$ cat config.mk
export PLATFORM = asap7
export DESIGN_NAME = fetch_unit_flat
export DESIGN_NICKNAME = d
export VERILOG_FILES = /design/src/rtl/fetch_if.sv /design/src/rtl/fetch_unit.sv /design/src/flat_wrapper.sv
export SDC_FILE = /design/constraint.sdc
export NUM_CORES = 1
export LEC_CHECK = 0
export ABC_AREA = 1
export BUFFER_PORTS_ARGS = -buffer_cell BUFx2_ASAP7_75t_R
export CAP_MARGIN = 20
export CORE_ASPECT_RATIO = 0.7
export CORE_MARGIN = 1
export CORE_UTILIZATION = 60
export CORNER = TC
export DETAILED_ROUTE_END_ITERATION = 12
export GPL_TIMING_DRIVEN = 0
export PLACE_DENSITY = 0.93
export REMOVE_ABC_BUFFERS = 1
export SKIP_CTS_REPAIR_TIMING = 1
export SLEW_MARGIN = 30
export SYNTH_ARGS = -nofsm -noshare
export SYNTH_HDL_FRONTEND = slang
export SYNTH_SLANG_ARGS = --single-unit
$ cat constraint.sdc
# times in ps, capacitances in fF
create_clock -name clk -period 560 [get_ports clk]
set_input_delay 56 -clock clk [delete_from_list [all_inputs] [get_ports clk]]
set_output_delay 56 -clock clk [all_outputs]
set_load 2 [all_outputs]
$ cat src/rtl/fetch_if.sv
// Handshake and memory bus between the fetch stage, instruction memory and decode.
interface fetch_if #(
   parameter int ADDR_SIZE = 10,
   parameter int WORD_SIZE = 32
) ();
   logic                 fetch_en;
   logic                 redirect_valid;
   logic [ADDR_SIZE-1:0] redirect_pc;
   logic [ADDR_SIZE-1:0] imem_addr;
   logic [WORD_SIZE-1:0] imem_instr;
   logic                 out_valid;
   logic                 out_ready;
   logic [WORD_SIZE-1:0] out_instr;
   logic [ADDR_SIZE-1:0] out_pc;

   modport master (
      input  fetch_en, redirect_valid, redirect_pc, imem_instr, out_ready,
      output imem_addr, out_valid, out_instr, out_pc
   );

   modport slave (
      output fetch_en, redirect_valid, redirect_pc, imem_instr, out_ready,
      input  imem_addr, out_valid, out_instr, out_pc
   );
endinterface

$ cat src/rtl/fetch_unit.sv
// Instruction fetch: PC generation, one-cycle memory latency tracking, 2-entry
// output queue to decode, and redirect flush.
module fetch_unit #(
   parameter int                 ADDR_SIZE = 10,
   parameter int                 WORD_SIZE = 32,
   parameter logic [ADDR_SIZE-1:0] RESET_PC = '0
) (
   input  logic      clk,
   input  logic      rst_n,
   fetch_if.master   bus
);
   logic [ADDR_SIZE-1:0] pc_q, pc_d, inf_pc_q, inf_pc_d;
   logic                 inf_q, inf_d;
   logic [1:0]           count_q, count_d;
   logic                 rd_q, rd_d, wr_q, wr_d;
   logic [WORD_SIZE-1:0] q_instr_q [2];
   logic [ADDR_SIZE-1:0] q_pc_q [2];
   logic                 pop, push, issue;
   logic [1:0]           credit;

   always_comb begin
      pop      = (count_q != 2'd0) && bus.out_ready;
      push     = inf_q && !bus.redirect_valid;
      // Slots already promised: what stays queued plus the word still in flight.
      credit   = count_q - {1'b0, pop} + {1'b0, inf_q};
      issue    = bus.fetch_en && !bus.redirect_valid && (credit < 2'd2);
      pc_d     = pc_q;
      inf_pc_d = inf_pc_q;
      inf_d    = 1'b0;
      count_d  = count_q;
      rd_d     = rd_q;
      wr_d     = wr_q;
      if (bus.redirect_valid) begin
         pc_d    = bus.redirect_pc & ~ADDR_SIZE'(3);
         count_d = 2'd0;
         rd_d    = 1'b0;
         wr_d    = 1'b0;
      end else begin
         inf_d   = issue;
         if (issue) begin
            pc_d     = pc_q + ADDR_SIZE'(4);
            inf_pc_d = pc_q;
         end
         rd_d    = rd_q ^ pop;
         wr_d    = wr_q ^ push;
         count_d = count_q + {1'b0, push} - {1'b0, pop};
      end
   end

   always_ff @(posedge clk or negedge rst_n) begin
      if (!rst_n) begin
         pc_q     <= RESET_PC;
         inf_pc_q <= '0;
         inf_q    <= 1'b0;
         count_q  <= 2'd0;
         rd_q     <= 1'b0;
         wr_q     <= 1'b0;
         for (int i = 0; i < 2; i++) begin
            q_instr_q[i] <= '0;
            q_pc_q[i]    <= '0;
         end
      end else begin
         pc_q     <= pc_d;
         inf_pc_q <= inf_pc_d;
         inf_q    <= inf_d;
         count_q  <= count_d;
         rd_q     <= rd_d;
         wr_q     <= wr_d;
         if (push) begin
            q_instr_q[wr_q] <= bus.imem_instr;
            q_pc_q[wr_q]    <= inf_pc_q;
         end
      end
   end

   // Outputs come straight from state so an async reset clears them at once.
   assign bus.imem_addr = pc_q;
   assign bus.out_valid = (count_q != 2'd0);
   assign bus.out_instr = bus.out_valid ? q_instr_q[rd_q] : '0;
   assign bus.out_pc    = bus.out_valid ? q_pc_q[rd_q]    : '0;
endmodule

$ cat src/flat_wrapper.sv
// flat-port wrapper written by rule: the top's interface ports become plain ports
module fetch_unit_flat 
#(
   parameter int                 ADDR_SIZE = 10,
   parameter int                 WORD_SIZE = 32,
   parameter logic [ADDR_SIZE-1:0] RESET_PC = '0
)
  (clk, rst_n, bus_fetch_en, bus_redirect_valid, bus_redirect_pc, bus_imem_instr, bus_out_ready, bus_imem_addr, bus_out_valid, bus_out_instr, bus_out_pc);
  fetch_if #(.ADDR_SIZE(ADDR_SIZE), .WORD_SIZE(WORD_SIZE)) bus_i ();
  input  logic clk;
  input  logic rst_n;
  input wire logic [$bits(bus_i.fetch_en)-1:0] bus_fetch_en;
  input wire logic [$bits(bus_i.redirect_valid)-1:0] bus_redirect_valid;
  input wire logic [$bits(bus_i.redirect_pc)-1:0] bus_redirect_pc;
  input wire logic [$bits(bus_i.imem_instr)-1:0] bus_imem_instr;
  input wire logic [$bits(bus_i.out_ready)-1:0] bus_out_ready;
  output wire logic [$bits(bus_i.imem_addr)-1:0] bus_imem_addr;
  output wire logic [$bits(bus_i.out_valid)-1:0] bus_out_valid;
  output wire logic [$bits(bus_i.out_instr)-1:0] bus_out_instr;
  output wire logic [$bits(bus_i.out_pc)-1:0] bus_out_pc;
  assign bus_i.fetch_en = bus_fetch_en;
  assign bus_i.redirect_valid = bus_redirect_valid;
  assign bus_i.redirect_pc = bus_redirect_pc;
  assign bus_i.imem_instr = bus_imem_instr;
  assign bus_i.out_ready = bus_out_ready;
  assign bus_imem_addr = bus_i.imem_addr;
  assign bus_out_valid = bus_i.out_valid;
  assign bus_out_instr = bus_i.out_instr;
  assign bus_out_pc = bus_i.out_pc;
  fetch_unit #(.ADDR_SIZE(ADDR_SIZE), .WORD_SIZE(WORD_SIZE), .RESET_PC(RESET_PC)) u_core (.clk(clk), .rst_n(rst_n), .bus(bus_i));
endmodule
==> summary.txt, run 1 <==
Run status: finished, final reports clean
Die width: 15.3 um
Max_cap viols: 0
Skew-Pair Late Insertion Delay: 67 ps
Vias in the first global route: 5014
Commonest non-fill, non-tap cells in the layout: DFFASRHQNx1, TIEHIx1, BUFx2
Crit end category: output port
Place WS: 206 ps
Clk sinks: 101
Total CTS buffers: 9
Final net count: 737
Max Clock Skew: 6.04 ps
Hold Crit Class: input pin to flip-flop
Tcrit/Tclk final: 69.3%
Worst-Margin Slew: 202 ps
Syn Inst Count: 498
Setup violators final: 0
Slowest-stage cell, CP: AND2x2
I/O Buffers: 93
Row cnt: 34
Leading cell types by total area after synthesis: DFFASRHQNx1, AO21x1, AOI21x1
Antenna diodes: 0
Final min period: 388 ps
Synth top area share: 51.3%
Total routed wirelength: 1.44 mm
P_leak: 64.5 nW
Die area: 174 um2
Reg area: 38.3 um2
Switching Share: 32.0%
Initial core utilization: 61.2%
Slew headroom: 36.8%
FF+latch count, synth: 101
Internal: 379 uW
CTS max path bufs: 2
RSZ-0062 raised after global routing: no
Area of the multi-input gates: 32.0 um2
Worst setup SP type: flip-flop
Top delay family on crit path: simple AND/OR/NAND/NOR gates
Clock Root Buffer: BUFx4
Type of the worst setup path: flip-flop to output port
Post-synth cell types: 22
GRT Total Usage: 10.6%
Sequential area share after synthesis: 51.3%
CTS tree: built
Wire length per cell: 1.89 um
Pwr dens: 6160 nW/um2
CTS clock-pin slew for the worst setup and hold paths: 30 ps
Worst path arrival time: 332 ps
Final worst slack: 172 ps
CP bufs+invs: 1
Routed vias: 5179
Final HPWL DP: 1.07 mm
Switch Pwr: 179 uW
Hold WS: 4.33 ps
Die H: 11.3 um
Placer Congestion: 0.552
Via density: 6.81
Syn. warnings: 1
Combinational fraction of design power: 27.4%
Drt drc: 0
Pins Over Slew Limit: 0
Routed Antenna Nets: 0
Power share of the sequential group: 52.2%
Overflow after GRT: 0
Final setup TNS: 0 ps
CP Max Fanout: 42
Largest net degree at the start of global routing: 43
Mapped Area: 74.6 um2
Final Non-Filler Cells: 761
First-pass GRT wire length: 2.38 mm
I/O pin count: 100
H-tree depth: 3
Filler cells: 593
VDD IR max: 1.95 mV
DR iter-0 viols: 100
Ratio of cells with drive above 1 in the final layout: 26.6%
TritonRoute pass-1 iters: 4
Clock share of power: 20.4%
Avg Inst Size Synth: 0.150 um2
Cell total after placement: 746
Req. time, crit path: 504 ps
CP Cell Sequence: AND2x2 > AO21x1 > AOI21x1 > BUFx2
Area growth from synthesis to final layout: 21.4%
Synth area leader: DFFASRHQNx1
Max incr delay on CP: 85 ps
Core area: 122 um2
Final Hold Viols: 0
Max Clk Rate: 2580 MHz
## cell usage after synthesis
| cell | n |
|---|---|
| AND3x1 | 5 |
| AOI21x1 | 53 |
| BUFx3 | 1 |
| INVx4 | 1 |
| BUFx2 | 32 |
| BUFx4f | 5 |
| BUFx6f | 1 |
| XOR2x1 | 1 |
| AO21x1 | 92 |
| TIEHIx1 | 1 |
| OAI21x1 | 8 |
| TIELOx1 | 1 |
| INVx1 | 22 |
| INVx2 | 1 |
| NOR3x1 | 2 |
| DFFASRHQNx1 | 101 |
| NAND2x1 | 57 |
| OR3x1 | 2 |
| OA21x2 | 43 |
| AND2x2 | 7 |
| NAND3x1 | 4 |
| NOR2x1 | 58 |
## registers in the layout, indices dropped and copies added, names as in the netlist
signal / count
u_core.wr_q: 1
u_core.count_q: 2
u_core.q_pc_q: 16
u_core.inf_q: 1
u_core.bus.imem_addr: 8
u_core.q_instr_q: 64
u_core.rd_q: 1
u_core.inf_pc_q: 8
## path summary, 6_finish.rpt
kind                                    startpoint                      end  slack [ps]  cells after the start
worst max-delay path             u_core.count_q[0]        bus_out_instr[15]         172                      4
min in group asynchronous                    rst_n     u_core.q_instr_q[12]          14                      2
max in group asynchronous                    rst_n     u_core.q_instr_q[55]         459                      3
worst max register to register   u_core.count_q[0]  u_core.bus.imem_addr[6]         228                      7
worst min register to register  u_core.inf_pc_q[8]        u_core.q_pc_q[18]          67                      2
worst min-delay path            bus_redirect_pc[5]  u_core.bus.imem_addr[5]           4                      3
## worst register-to-register path: cells and delay by family (launching register included)
family | cells | stage delay, ps
AO/OA/AOI/OAI | 1 | 93
buffers and inverters | 2 | 64
flip-flops | 1 | 81
AND/OR/NAND/NOR | 4 | 88
## cells by family after synthesis
logic type,share of synthesized area (%)
XOR/XNOR,0.235
flip-flops,51.3
other,0.117
buffers and inverters,5.71
AND/OR/NAND/NOR,16.4
AO/OA/AOI/OAI,26.2
## layer usage
layer	global-route usage, %	routed length (um)	vias to the layer above
M1	-	-	1917
M2	24.9	481	2830
M3	21.3	705	378
M4	3.84	210	54
M5	2.27	40	0
M6	0	0	0
M7	0	0	-
## power groups by stage
stage                     registers, mW  logic, mW  clock network [mW]
after global placement            0.297      0.141                   0
after floorplan                   0.294      0.117                   0
after CTS                         0.291      0.152               0.115
final                             0.291      0.153               0.113
after global routing              0.294      0.161               0.120
after detailed placement          0.297      0.151                   0
## stage by stage
stage / util, % / area (um2) / total power [mW]
2_1_floorplan: - / 76.0 / 0.410
4_1_cts: 74.2 / 90.5 / 0.559
5_1_grt: 74.3 / 90.6 / 0.575
3_5_place_dp: 72.9 / 88.9 / 0.448
6_report: 74.3 / 90.6 / 0.557
3_3_place_gp: 69.5 / 84.7 / 0.438
## layout make-up
type / count / share of cell area, %
tap: 68 / 2.19
sequential: 101 / 42.3
timing repair buffer: 117 / 12.2
clock inverter: 3 / 0.258
clock buffer: 11 / 1.46
tie: 105 / 5.07
multi-input combinational: 332 / 35.3
inverter: 24 / 1.24
Note: power is estimated with default switching activity, not from simulation.
==> inputs of run 2 (changes only) <==
--- a/config.mk
+++ b/config.mk
@@ -10,11 +10,11 @@
 export CAP_MARGIN = 20
 export CORE_ASPECT_RATIO = 0.7
 export CORE_MARGIN = 1
-export CORE_UTILIZATION = 60
+export CORE_UTILIZATION = 51
 export CORNER = TC
 export DETAILED_ROUTE_END_ITERATION = 12
 export GPL_TIMING_DRIVEN = 0
-export PLACE_DENSITY = 0.93
+export PLACE_DENSITY = 0.85
 export REMOVE_ABC_BUFFERS = 1
 export SKIP_CTS_REPAIR_TIMING = 1
 export SLEW_MARGIN = 30
==> constraint.sdc (replaced) <==
# times in ps, capacitances in fF
create_clock -name clk -period 320 [get_ports clk]
set_input_delay 32 -clock clk [delete_from_list [all_inputs] [get_ports clk]]
set_output_delay 32 -clock clk [all_outputs]
set_load 2 [all_outputs]
==> run 2 against run 1 <==
- the run now ends with setup timing unresolved
- worst setup slack worse by 180 ps
- register-to-register slack worse by 210 ps
- non-clock buffer count up 80
- largest power group unchanged
==> summary.txt, run 2 (same netlist as run 1, synthesis figures left out) <==
GRT Total Usage: 9.25% (was 10.6%)
First-pass GRT wire length: 2.41 mm (was 2.38 mm)
Routed Antenna Nets: 0 (unchanged)
Ratio of cells with drive above 1 in the final layout: 34.4% (was 26.6%)
RSZ-0062 raised after global routing: yes (was no)
Most flop-heavy register: u_core.q_instr_q (unchanged)
Final Hold Viols: 0 (unchanged)
Max_cap viols: 0 (unchanged)
Failing checks: setup timing
I/O Buffers: 93 (unchanged)
Largest net degree at the start of global routing: 44 (was 43)
TritonRoute pass-1 iters: 2 (was 4)
Final total power: 984 uW (was 557 uW)
Pwr dens: 10100 nW/um2 (was 6160 nW/um2)
Wire length per cell: 1.87 um (was 1.89 um)
Placer Congestion: 0.524 (was 0.552)
Final net count: 818 (was 737)
Worst-Margin Slew: 140 ps (was 202 ps)
Via density: 6.62 (was 6.81)
Area growth from synthesis to final layout: 30.4% (was 21.4%)
Overflow after GRT: 0 (unchanged)
Clk sinks: 101 (unchanged)
Routed vias: 5625 (was 5179)
Tcrit/Tclk final: 103%
R2R depth: 7 (unchanged)
Row cnt: 37 (was 34)
Final min period: 330 ps
Max Clk Rate: 3030 MHz
CP Max Fanout: 24 (was 42)
Clock Root Buffer: BUFx4 (unchanged)
Antenna diodes: 0 (unchanged)
Setup violators final: 29 (was 0)
Max FFs per register: 64 (unchanged)
Reg2reg start: u_core.inf_q (was u_core.count_q[0])
Die width: 16.5 um (was 15.3 um)
CTS max path bufs: 2 (unchanged)
Die area: 199 um2 (was 174 um2)
Total CTS buffers: 9 (unchanged)
Total routed wirelength: 1.59 mm (was 1.44 mm)
Reg-to-reg slack, setup: 14 ps (was 228 ps)
Final worst slack: -9.82 ps (was 172 ps)
Commonest non-fill, non-tap cell in the layout: BUFx2
Vias in the first global route: 5069 (was 5014)
VDD IR max: 3.87 mV (was 1.95 mV)
Slew headroom: 56.2% (was 36.8%)
CTS tree: built (unchanged)
Type of the worst setup path: flip-flop to output port (unchanged)
H-tree depth: 3 (unchanged)
Final Util: 67.5% (was 74.3%)
Drt drc: 0 (unchanged)
P_leak: 72.7 nW (was 64.5 nW)
Crit end category: output port (unchanged)
Most crowded layer after global routing: M2 (unchanged)
Grt M3 use: 18.6% (was 21.3%)
Hold Crit Class: input pin to async pin (was input pin to flip-flop)
CTS clock-pin slew for the worst setup and hold paths: 30 ps (about the same)
Die H: 12.1 um (was 11.3 um)
I/O pin count: 100 (unchanged)
Worst path arrival time: 298 ps (was 332 ps)
Core area: 144 um2 (was 122 um2)
Req. time, crit path: 288 ps (was 504 ps)
M4 Usage GRT: 3.30% (was 3.84%)
Max Clock Skew: 4.91 ps (was 6.04 ps)
Skew-Pair Late Insertion Delay: 65 ps (was 67 ps)
Worst setup SP type: flip-flop (unchanged)
Critical R2R Capture: u_core.q_instr_q[3] (was u_core.bus.imem_addr[6])
Top flop regs: u_core.q_instr_q: 64 flops, u_core.q_pc_q: 16 flops (unchanged)
M2 Track Usage GR: 21.7% (was 24.9%)
Final HPWL DP: 1.08 mm (was 1.07 mm)
Commonest non-fill, non-tap cells in the layout: BUFx2, DFFASRHQNx1, TIEHIx1 (was DFFASRHQNx1, TIEHIx1, BUFx2)
Pins Over Slew Limit: 0 (unchanged)
DR iter-0 viols: 116 (was 100)
Run status: complete, but fails checks (was finished, final reports clean)
Initial core utilization: 51.8% (was 61.2%)
Place WS: -14.1 ps (was 206 ps)
-- run 2: cell types whose count changed in the layout (fill, tap and decap cells not counted), moves of 2 or more --
cell,delta
BUFx10,-2
BUFx6f,-4
BUFx3,+31
BUFx2,+53
INVx5,+2
-- run 2: worst max path at each step --
stage,from,endpoint,slack (ps)
after floorplan,u_core.rd_q,bus_out_instr[6],-195
after global placement,u_core.rd_q,bus_out_instr[29],-356
after detailed placement,bus_redirect_valid,u_core.bus.imem_addr[8],-14
after CTS,u_core.rd_q,bus_out_pc[8],-88
after global routing,u_core.rd_q,bus_out_instr[11],-12
final,u_core.rd_q,bus_out_instr[11],-10
-- run 2: critical path: stages, from the launching register on --
cell         delay [ps]
DFFASRHQNx1          85
BUFx6f               34
INVx11               15
BUFx12f              24
AO21x1               26
AOI21x1              11
BUFx2                24
-- run 2: power breakdown --
group / total (mW) / internal, mW / switching [mW]
Combinational: 0.286 / 0.156 / 0.130
Clock: 0.188 / 0.0652 / 0.123
Sequential: 0.510 / 0.439 / 0.0710
Total: 0.984 / 0.661 / 0.324
-- run 2: metrics by stage --
stage	setup TNS, ps	cell area [um2]	instances	hold WS, ps
floorplan	-12580	76.0	562	10.8
finish	-133	97.3	850	2.83
CTS	-2576	90.2	765	-30.7
global route	-296	97.3	850	-0.759
detailed placement	-182	88.7	749	45.3
global placement	-23982	84.9	729	56.6
-- run 2: layout make-up --
type                       instances  area, um2
clock buffer                      11       1.06
clock inverter                     5      0.437
fill                             681       46.8
inverter                          24       1.25
multi-input combinational        333       32.2
sequential                       101       38.3
tap                               74       2.16
tie                              105       4.59
timing repair buffer             197       17.3
-- run 2: layer usage --
layer / vias up / wire [um]
M7: - / 0
M6: 0 / 0
M5: 0 / 38
M4: 55 / 198
M3: 387 / 806
M2: 3100 / 543
M1: 2083 / -
==> inputs of run 3 (changes only) <==
--- a/config.mk
+++ b/config.mk
@@ -7,14 +7,13 @@
 export LEC_CHECK = 0
 export ABC_AREA = 1
 export BUFFER_PORTS_ARGS = -buffer_cell BUFx2_ASAP7_75t_R
-export CAP_MARGIN = 20
 export CORE_ASPECT_RATIO = 0.7
 export CORE_MARGIN = 1
 export CORE_UTILIZATION = 51
 export CORNER = TC
 export DETAILED_ROUTE_END_ITERATION = 12
 export GPL_TIMING_DRIVEN = 0
-export PLACE_DENSITY = 0.85
+export PLACE_DENSITY = 0.79
 export REMOVE_ABC_BUFFERS = 1
 export SKIP_CTS_REPAIR_TIMING = 1
 export SLEW_MARGIN = 30
==> run 3 against run 2 <==
- the flow now finishes without violations
- clock-buffer cell count grew 2
- total power grew 1.8%
- routed wire length grew 3.3%
- global-route usage grew 0.34 points
- critical path type unchanged
- largest cell class unchanged
==> summary.txt, run 3 (same netlist as run 1, synthesis figures left out) <==
Run status: finished, final reports clean (was complete, but fails checks)
VDD IR max: 3.59 mV (was 3.87 mV)
Total routed wirelength: 1.64 mm (was 1.59 mm)
CP bufs+invs: 1 (was 4)
CP Cell Sequence: AND2x6 > AO21x1 > AOI21x1 > BUFx3 (was BUFx6f > INVx11 > BUFx12f > AO21x1 > AOI21x1 > BUFx2)
Commonest non-fill, non-tap cell in the layout: BUFx2 (unchanged)
Top delay family on crit path: flip-flops (was buffers and inverters)
Hold Path End: u_core.bus.imem_addr[5]
CTS max path bufs: 2 (unchanged)
Worst-Margin Slew: 132 ps (was 140 ps)
Slew headroom: 58.8% (was 56.2%)
Reg2reg start: u_core.wr_q (was u_core.inf_q)
R2R depth: 8 (was 7)
Top flop regs: u_core.q_instr_q: 64 flops, u_core.q_pc_q: 16 flops (unchanged)
Worst setup SP type: flip-flop (unchanged)
Final min period: 312 ps (was 330 ps)
Pwr dens: 10000 nW/um2 (was 10100 nW/um2)
DR iter-0 viols: 158 (was 116)
Pins Over Slew Limit: 0 (unchanged)
Ratio of cells with drive above 1 in the final layout: 35.5% (was 34.4%)
Routed vias: 5689 (was 5625)
Overflow after GRT: 0 (unchanged)
I/O Buffers: 93 (unchanged)
Total CTS buffers: 9 (unchanged)
Core area: 144 um2 (unchanged)
Req. time, crit path: 288 ps (about the same)
Most flop-heavy register: u_core.q_instr_q (unchanged)
Place WS: -33.3 ps (was -14.1 ps)
Die width: 16.5 um (unchanged)
Final worst slack: 8.17 ps (was -9.82 ps)
Wire length per cell: 1.89 um (was 1.87 um)
Max_cap viols: 0 (unchanged)
Initial core utilization: 51.8% (unchanged)
Max Clk Rate: 3210 MHz (was 3030 MHz)
GRT Total Usage: 9.59% (was 9.25%)
Skew-Pair Late Insertion Delay: 66 ps (was 65 ps)
Commonest non-fill, non-tap cells in the layout: BUFx2, DFFASRHQNx1, TIEHIx1 (unchanged)
Vias in the first global route: 5051 (was 5069)
Drt drc: 0 (unchanged)
Clock Root Buffer: BUFx4 (unchanged)
Final setup TNS: 0 ps (was -133 ps)
Setup violators final: 0 (was 29)
Max FFs per register: 64 (unchanged)
Tcrit/Tclk final: 97.4% (was 103%)
Type of the worst setup path: flip-flop to output port (unchanged)
TritonRoute pass-1 iters: 4 (was 2)
Slowest-stage cell, CP: DFFASRHQNx1 (unchanged)
Routed Antenna Nets: 0 (unchanged)
Worst Hold Path Cells: 4
CTS tree: built (unchanged)
Final total power: 1.00 mW (was 984 uW)
Via density: 6.58 (was 6.62)
CP Max Fanout: 42 (was 24)
Max Clock Skew: 5.02 ps (was 4.91 ps)
Max incr delay on CP: 79 ps (was 85 ps)
Hold Crit Start: bus_redirect_pc[5]
Die area: 199 um2 (unchanged)
Final Hold Viols: 0 (unchanged)
Final HPWL DP: 1.08 mm (about the same)
P_leak: 79.8 nW (was 72.7 nW)
Row cnt: 37 (unchanged)
First-pass GRT wire length: 2.49 mm (was 2.41 mm)
Hold Crit Class: input pin to flip-flop (was input pin to async pin)
Placer Congestion: 0.542 (was 0.524)
Filler cells: 692 (was 681)
Antenna diodes: 0 (unchanged)
Die H: 12.1 um (unchanged)
Clk sinks: 101 (unchanged)
RSZ-0062 raised after global routing: yes (unchanged)
Largest net degree at the start of global routing: 43 (was 44)
CTS clock-pin slew for the worst setup and hold paths: 28 ps (was 30 ps)
Crit end category: output port (unchanged)
Final net count: 833 (was 818)
Critical R2R Capture: u_core.q_instr_q[15] (was u_core.q_instr_q[3])
Reg-to-reg slack, setup: 14 ps (about the same)
Worst path arrival time: 280 ps (was 298 ps)
Hold WS: 3.23 ps (was 2.83 ps)
I/O pin count: 100 (unchanged)
Area growth from synthesis to final layout: 34.1% (was 30.4%)
H-tree depth: 3 (unchanged)
## run 3: through the flow
stage                     utilization (%)  instance area, um2  std cells
after floorplan                         -                76.0        562
after global placement               58.9                84.9        729
after detailed placement             61.8                89.0        751
after CTS                            62.9                90.6        767
after global routing                 69.5                 100        865
final                                69.5                 100        865
## run 3: worst max path at each step
stage	slack [ps]	from	end	depth (start not counted)
6_report	8	u_core.count_q[1]	bus_out_instr[2]	4
5_1_grt	-7	u_core.rd_q	bus_out_pc[7]	7
4_1_cts	-110	u_core.rd_q	bus_out_pc[7]	7
3_5_place_dp	-33	u_core.rd_q	bus_out_pc[7]	7
3_3_place_gp	-373	u_core.rd_q	bus_out_pc[7]	4
2_1_floorplan	-195	u_core.rd_q	bus_out_instr[6]	3
## run 3: worst min-delay path, cell delays in order
cell     delay, ps
BUFx2           15
BUFx2           18
NAND2x1         12
OAI21x1          9
## run 3: where the power goes
part | leakage, nW | internal [mW] | switching (mW)
Combinational | 60.1 | 0.163 | 0.132
Clock | 1.84 | 0.0771 | 0.120
Sequential | 17.9 | 0.439 | 0.0708
Total | 79.8 | 0.679 | 0.323
## run 3: area by class of cell
class	instances	area (um2)	area share, %
clock buffers	13	1.34	1.34
clock inverters	3	0.233	0.233
inverters	24	1.25	1.25
multi-input cells	333	32.2	32.2
flip-flops and latches	101	38.3	38.3
well taps	74	2.16	2.16
tie cells	105	4.59	4.59
repair buffers	210	19.8	19.8
repair inverters	2	0.248	0.248
## run 3: routing by layer
layer	wire length, um	vias up	track usage (%)	share of wire, %
M1	-	2113	-	-
M2	581	3084	23.2	35
M3	792	438	18.4	48
M4	221	54	3.72	13
M5	43	0	2.14	2.6
M6	0	0	0	0
M7	0	-	0	0
